--- config.mk ---
export PLATFORM = ihp-sg13g2
export DESIGN_NAME = store_buffer
export DESIGN_NICKNAME = d
export VERILOG_FILES = /design/src/rtl/store_buffer.sv
export SDC_FILE = /design/constraint.sdc
export NUM_CORES = 1
export LEC_CHECK = 0
export ABC_AREA = 1
export BUFFER_PORTS_ARGS = -buffer_cell sg13g2_buf_2
export CELL_PAD_IN_SITES_DETAIL_PLACEMENT = 1
export CELL_PAD_IN_SITES_GLOBAL_PLACEMENT = 2
export CORE_ASPECT_RATIO = 0.7
export CORE_UTILIZATION = 34
export DETAILED_ROUTE_END_ITERATION = 16
export GPL_TIMING_DRIVEN = 0
export PLACE_DENSITY_LB_ADDON = 0.1
export SKIP_LAST_GASP = 1
export SLEW_MARGIN = 20
export SYNTH_ARGS = -nofsm -noshare
export SYNTH_HDL_FRONTEND = slang
export SYNTH_SLANG_ARGS = --single-unit
--- constraint.sdc ---
create_clock -name i_clk -period 5.5 [get_ports i_clk]
set_clock_uncertainty 0.15 [all_clocks]
set_input_delay 0.825 -clock i_clk [delete_from_list [all_inputs] [get_ports i_clk]]
set_output_delay 0.825 -clock i_clk [all_outputs]
set_load 0.005 [all_outputs]
--- src/rtl/store_buffer.sv ---
// Store buffer between MEM and the LSU. It queues retired stores and drains one
// per cycle whenever no load needs the single memory port.
module store_buffer #(
    parameter int DEPTH = 4
) (
    input  logic        i_clk,
    input  logic        i_rst,
    input  logic        i_st_valid,
    input  logic [31:0] i_st_addr,
    input  logic [31:0] i_st_data,
    input  logic [2:0]  i_st_ctrl,
    output logic        o_st_ready,
    input  logic        i_ld_valid,
    input  logic [31:0] i_ld_addr,
    input  logic [2:0]  i_ld_ctrl,
    output logic        o_ld_stall,
    output logic [31:0] o_lsu_addr,
    output logic [31:0] o_lsu_st_data,
    output logic        o_lsu_wren,
    output logic [2:0]  o_lsu_control,
    output logic        o_empty
);

    localparam int AW = (DEPTH > 1) ? $clog2(DEPTH) : 1;
    localparam int CW = AW + 1;
    localparam logic [CW-1:0] FULL_CNT = CW'(DEPTH);

    logic [31:0]   addr_q [DEPTH];
    logic [31:0]   data_q [DEPTH];
    logic [2:0]    ctrl_q [DEPTH];
    logic [AW-1:0] head_q, head_d;
    logic [AW-1:0] tail_q, tail_d;
    logic [CW-1:0] count_q, count_d;

    logic [DEPTH-1:0] entry_valid;
    logic             ld_conflict;
    logic             ld_issue;
    logic             push;
    logic             pop;

    // An entry is live when its distance from head is below the occupancy.
    always_comb begin
        entry_valid = '0;
        ld_conflict = 1'b0;
        for (int i = 0; i < DEPTH; i++) begin
            entry_valid[i] = ({1'b0, AW'(i) - head_q} < count_q);
            if (i_ld_valid && entry_valid[i] && (addr_q[i][31:2] == i_ld_addr[31:2]))
                ld_conflict = 1'b1;
        end
    end

    assign o_st_ready = (count_q < FULL_CNT);
    assign o_empty    = (count_q == '0);
    assign o_ld_stall = ld_conflict;

    assign ld_issue = i_ld_valid && !ld_conflict;
    assign push     = i_st_valid && o_st_ready;
    assign pop      = !ld_issue && (count_q != '0);

    // A non-conflicting load owns the port; otherwise the head store drains.
    always_comb begin
        o_lsu_addr    = 32'h0;
        o_lsu_st_data = 32'h0;
        o_lsu_wren    = 1'b0;
        o_lsu_control = 3'b000;
        if (ld_issue) begin
            o_lsu_addr    = i_ld_addr;
            o_lsu_control = i_ld_ctrl;
        end else if (pop) begin
            o_lsu_addr    = addr_q[head_q];
            o_lsu_st_data = data_q[head_q];
            o_lsu_control = ctrl_q[head_q];
            o_lsu_wren    = 1'b1;
        end
    end

    always_comb begin
        head_d  = pop  ? head_q + AW'(1) : head_q;
        tail_d  = push ? tail_q + AW'(1) : tail_q;
        count_d = count_q + CW'(push) - CW'(pop);
    end

    always_ff @(posedge i_clk or posedge i_rst) begin
        if (i_rst) begin
            head_q  <= '0;
            tail_q  <= '0;
            count_q <= '0;
            for (int i = 0; i < DEPTH; i++) begin
                addr_q[i] <= 32'h0;
                data_q[i] <= 32'h0;
                ctrl_q[i] <= 3'b000;
            end
        end else begin
            head_q  <= head_d;
            tail_q  <= tail_d;
            count_q <= count_d;
            if (push) begin
                addr_q[tail_q] <= i_st_addr;
                data_q[tail_q] <= i_st_data;
                ctrl_q[tail_q] <= i_st_ctrl;
            end
        end
    end

endmodule
==> results.json, run 1 <==
{
  "switching_share_pct": 33.0,
  "required_ns": 4.53,
  "core_mm2": 0.0790,
  "synth_seq_cells": 275,
  "drtIter0Drc": 748,
  "pwr-share-seq_pct": 46.6,
  "initial_core_util_pct": 34.3,
  "cts_resized": 0,
  "syn_nets": 1960,
  "period_needed_ns": 4.35,
  "finish.utilization_pct": 40.5,
  "firstDrtPassIters": 5,
  "pre_cts_ws_ns": 1.26,
  "status": "complete, no violations",
  "setup-violations-final": 0,
  "grt_max_degree": 9,
  "yosys_warnings": 1,
  "ir_drop_mv": 5.93,
  "numPortBuffers": 161,
  "tap_cells": 0,
  "drc": 0,
  "fmax_mhz": 230,
  "clockBufferDepth": 3,
  "hold_viol": 0,
  "clock_latency_ns": 0.28,
  "path_cells": "buf_2, inv_2, nand2_1, o21ai_1, nor2_1, nand2_1, nor2_1, nand2_1, nor2_1, nor2_2, nand3_1, buf_8, buf_1, buf_1, buf_1, o21ai_1, buf_2",
  "ant_nets": 0,
  "p_switching_mw": 3.10,
  "startpoint_type": "input pin",
  "grt_pass1_vias": 15400,
  "dieHeight_um": 271,
  "post-route-period-util_pct": 79.1,
  "critical-path-top-delay-family": "buffers and inverters",
  "pwr-share-clk_pct": 21.5,
  "die-area_mm2": 0.101,
  "synthCells": 1854,
  "maxSlewHeadroom_pct": 81.0,
  "cts_hold_buffers": 0,
  "crit_path_end_kind": "output port",
  "drv_fanout": 0,
  "arrival_ns": 3.37,
  "die_w_um": 372,
  "grt_pass1_wl_um": 133000,
  "powerDensity_mw_per_mm2": 294,
  "setup_ws_ns": 1.15,
  "maxCapViolations": 0,
  "path_clk_slew_ns": 0.03,
  "netlist_area_mm2": 0.0271,
  "ys_types": 28,
  "critical_path_class": "in2out",
  "p_comb_share_pct": 31.9,
  "cts.sink_count": 275,
  "viasPerCell": 6.33,
  "fp-row-count": 62,
  "p_leak_nw": 2930,
  "drv_slew": 0,
  "seq_area_frac_synth_pct": 49.7,
  "cp_num_buf_inv": 7,
  "grt_remaining_overflow": 0,
  "worst_path_largest_cell_delay_ns": 0.33,
  "routedWlPerCell_um": 42.5,
  "final_nets": 2328,
  "fillers": 5620,
  "path_max_fanout": 8,
  "cp_slowest_cell": "buf_1",
  "antenna_found_initial": 0,
  "cts_tree": "built",
  "tightestPinTransition_ns": 0.476,
  "vias": 14100,
  "syn_to_final_growth_pct": 18.1,
  "syn_area_per_cell_um2": 14.6,
  "drive_gt1_share_pct": 13.7,
  "fin_setup_tns_ns": 0,
  "cts_buffers": 44,
  "cts_setup_buffers": 0,
  "cts_root_buf": "buf_16",
  "hold_slack_ns": 0.137,
  "antenna_cells": 0,
  "routed_wl_um": 94600,
  "hp-class": "reg2reg",
  "post-dp-hpwl_um": 75600,
  "p_int_mw": 6.30,
  "rsz0062_at_grt": "false",
  "htreeDepth": 3,
  "io_pins": 177,
  "place.gp.congestion": 0.472,
  "grtUsageTotal_pct": 12.1
}
-- tightest hold or removal path: stages, from the launching register on --
cell	delay (ns)
dfrbpq_1	0.17
nand2_1	0.04
o21ai_1	0.04
-- stage by stage --
step           total power [mW]  instance area (µm²)  instances
2_1_floorplan              5.94                27100       1854
4_1_cts                    9.36                32000       2226
5_1_grt                    9.85                32000       2226
3_5_place_dp               7.36                29700       2176
6_report                   9.41                32000       2226
3_3_place_gp               7.11                28600       2015
-- layer usage --
metal	GRT usage, %	wire (µm)
Metal4	0	1320
Metal5	0	158
Metal3	23.1	49600
Metal2	25.2	43500
-- final cells by class --
class                           count  area [µm²]  share of cell area (%)
Clock buffer                       50        2270                    7.09
Timing Repair Buffer              322        2630                    8.21
Sequential cell                   275       13500                    42.1
Multi-Input combinational cell   1252       11100                    34.7
Buffer                            134        1430                    4.47
Inverter                          193        1100                    3.45
-- cells by family after synthesis --
logic type | count (synthesis) | synth area share, %
AOI/OAI and AO/OA | 601 | 20.8
xor gates and xnor gates | 84 | 4.50
buffers and inverters | 327 | 9.34
DFF | 275 | 49.7
and+or+nand+nor | 567 | 15.7
-- synthesized netlist by cell type (all sizes together) --
| library cell | instances | area (µm²) |
|---|---|---|
| a22oi | 2 | 21.7 |
| nand2b | 7 | 63.5 |
| o21ai | 426 | 3860 |
| xor2 | 24 | 348 |
| nor2 | 87 | 671 |
| nand4 | 1 | 10.9 |
| buf | 134 | 1430 |
| a21oi | 140 | 1280 |
| a21o | 1 | 12.7 |
| nor2b | 6 | 65.3 |
| a221oi | 32 | 464 |
| xnor2 | 60 | 871 |
| nand3 | 9 | 81.6 |
| nor3 | 5 | 52.6 |
| nand2 | 452 | 3300 |
| dfrbpq | 275 | 13500 |
| inv | 193 | 1100 |
-- final timing paths --
check,from,endpoint,slack [ns],cells after the start
min in group asynchronous,i_rst,addr_q[68]$_DFFE_PP0P_,1.09,4
setup reg to reg,head_q[0]$_DFFE_PP0P_,count_q[1]$_DFF_PP0_,3.03,16
hold / removal,addr_q[96]$_DFFE_PP0P_,addr_q[96]$_DFFE_PP0P_,0.14,2
setup / recovery,i_ld_addr[19],o_lsu_addr[19],1.15,17
hold reg to reg,addr_q[96]$_DFFE_PP0P_,addr_q[96]$_DFFE_PP0P_,0.14,2
max in group asynchronous,i_rst,addr_q[17]$_DFFE_PP0P_,3.10,7
-- state kept, by name (all words and copies together), names as in the netlist --
| signal | cells |
|---|---|
| addr_q | 128 |
| count_q | 3 |
| ctrl_q | 12 |
| data_q | 128 |
| head_q | 2 |
| tail_q | 2 |
-- power groups by stage --
| stage | Sequential [mW] | Combinational, mW | Clock (mW) |
|---|---|---|---|
| after floorplan | 4.29 | 1.66 | 0 |
| after global placement | 4.42 | 2.70 | 0 |
| after detailed placement | 4.39 | 2.96 | 0 |
| after CTS | 4.38 | 2.98 | 2.01 |
| after global routing | 4.45 | 3.31 | 2.09 |
| final | 4.39 | 3.00 | 2.02 |
-- placed cells by master (no fill, tap or decap) --
cell type / count
a21o_1: 1
a21oi_1: 139
a21oi_2: 1
a221oi_1: 32
a22oi_1: 2
buf_1: 243
buf_16: 51
buf_2: 187
buf_4: 4
buf_8: 21
dfrbpq_1: 275
inv_1: 171
inv_2: 18
inv_4: 4
nand2_1: 447
nand2_2: 5
nand2b_1: 7
nand3_1: 9
nand4_1: 1
nor2_1: 76
nor2_2: 11
nor2b_1: 3
nor2b_2: 3
nor3_1: 4
nor3_2: 1
o21ai_1: 426
xnor2_1: 60
xor2_1: 24
No activity file was read; power rests on OpenSTA's default activity.
==> run 2: changes to the inputs <==
Settings changed: CORE_UTILIZATION 34 to 38.
Clock period 5.5 ns to 4.4 ns, I/O delays scaled along.
==> results.json, run 2 (synthesized netlist as in run 1, its figures left out) <==
{
  "fin_setup_tns_ns": 0,
  "routed_wl_um": 91600,
  "drv_fanout": 0,
  "clock_latency_ns": 0.28,
  "path_clk_slew_ns": 0.02,
  "post-dp-hpwl_um": 73500,
  "hold_end": "data_q[55]$_DFFE_PP0P_",
  "reg2reg_to": "count_q[1]$_DFF_PP0_",
  "ir_drop_mv": 6.81,
  "firstDrtPassIters": 5,
  "holdCritStartpoint": "data_q[55]$_DFFE_PP0P_",
  "antenna_found_initial": 0,
  "cp_slowest_cell": "xor2_1",
  "regToRegStartpoint": "addr_q[98]$_DFFE_PP0P_",
  "pwr-share-seq_pct": 46.9,
  "p_int_mw": 7.87,
  "path_max_fanout": 8,
  "drv_slew": 0,
  "fp-row-count": 58,
  "die-area_mm2": 0.0916,
  "grt_remaining_overflow": 0,
  "crit_path_end_kind": "output port",
  "startpoint": "i_ld_addr[2]",
  "place.gp.congestion": 0.510,
  "grt_pass1_vias": 15300,
  "hold_depth": 2,
  "core_mm2": 0.0699,
  "setup-violations-final": 0,
  "tightestPinTransition_ns": 0.444,
  "p_leak_nw": 2360,
  "period_needed_ns": 4.04,
  "ff2ff_setup_slack_ns": 1.85,
  "p_switching_mw": 3.82,
  "grtUsageTotal_pct": 13.0,
  "final_cell_mix": "447 x nand2_1, 426 x o21ai_1, 275 x dfrbpq_1, 245 x buf_1, 187 x buf_2",
  "startpoint_type": "input pin",
  "cts_buffers": 44,
  "routedWlPerCell_um": 41.1,
  "cts_root_buf": "buf_16",
  "cts_resized": 0,
  "drive_gt1_share_pct": 13.7,
  "cts.sink_count": 275,
  "fin_cells": 2228,
  "syn_to_final_growth_pct": 18.1,
  "viasPerCell": 6.35,
  "maxSlewHeadroom_pct": 82.3,
  "dp.cells": 2178,
  "pre_cts_ws_ns": 0.440,
  "vias": 14200,
  "hold_viol": 0,
  "p_comb_share_pct": 31.7,
  "htreeDepth": 3,
  "numPortBuffers": 161,
  "hold_slack_ns": 0.137,
  "initial_core_util_pct": 38.8,
  "worst_path_largest_cell_delay_ns": 0.29,
  "fmax_mhz": 248,
  "maxCapViolations": 0,
  "reg_top3": "addr_q (128), data_q (128), ctrl_q (12)",
  "cts_tree": "built",
  "required_ns": 3.59,
  "switching_share_pct": 32.7,
  "post-route-period-util_pct": 91.8,
  "drtIter0Drc": 824,
  "drc": 0,
  "reg2reg_depth": 14,
  "grt_pass1_wl_um": 130000,
  "setup_ws_ns": 0.363,
  "arrival_ns": 3.23,
  "hp-class": "reg2reg",
  "die_w_um": 354,
  "clockBufferDepth": 3,
  "rsz0062_at_grt": "false",
  "io_pins": 177,
  "dieHeight_um": 258,
  "power_mw": 11.7,
  "antenna_cells": 0,
  "critical_path_class": "in2out",
  "pwr-share-clk_pct": 21.4,
  "status": "complete, no violations",
  "tap_cells": 0,
  "ant_nets": 0,
  "powerDensity_mw_per_mm2": 365,
  "final_nets": 2330,
  "mostFrequentLayoutCell": "nand2_1",
  "cts_setup_buffers": 0,
  "cts_hold_buffers": 0,
  "grt_max_degree": 9,
  "path_cells": "buf_2, xor2_1, nor2_1, nand2_1, nor2_1, nand3_1, nor2b_2, nor2_2, nand3_1, nand2_2, buf_8, buf_1, inv_4, buf_4, buf_1, o21ai_1, o21ai_1, buf_2"
}
run 2: cell count changes in the layout (fill, tap and decap cells not counted):
cell   before  now
buf_1     243  245
run 2: how the worst max path moves through the flow:
stage	to	slack, ns	depth (start not counted)
6_report	o_lsu_addr[19]	0.36	18
5_1_grt	o_lsu_addr[19]	0.24	20
4_1_cts	o_lsu_addr[11]	0.41	17
3_5_place_dp	o_lsu_addr[11]	0.44	17
3_3_place_gp	addr_q[116]$_DFFE_PP0P_	-0.39	2
2_1_floorplan	addr_q[0]$_DFFE_PP0P_	1.03	1
run 2: metrics by stage:
stage	cell area [µm²]	util (%)
finish	32000	45.8
global route	32000	45.8
CTS	32000	45.8
detailed placement	29800	42.6
global placement	28600	40.9
floorplan	27100	-
run 2: cell type report:
cell class                      count  area [µm²]
Clock buffer                       50        2270
Fill cell                        4923       37900
Sequential cell                   275       13500
Timing Repair Buffer              324        2640
Multi-Input combinational cell   1252       11100
Buffer                            134        1430
Inverter                          193        1100
run 2: power groups by stage:
stage	clock network, mW	logic (mW)	registers (mW)
after floorplan	0	2.07	5.36
after global placement	0	3.32	5.51
after CTS	2.49	3.68	5.47
after global routing	2.59	4.10	5.56
final	2.50	3.70	5.49
after detailed placement	0	3.66	5.49
run 2: routing by layer:
metal / global-route usage [%] / wire, µm
Metal2: 26.3 / 40100
Metal3: 25.0 / 49000
Metal4: 0.280 / 1700
Metal5: 0.404 / 840
run 2: critical path: cells and delay by family:
kind / cells / cell delay [ns]
AOI/OAI and AO/OA: 2 / 0.25
xor gates and xnor gates: 1 / 0.29
buffers and inverters: 7 / 1.14
and+or+nand+nor: 8 / 0.89
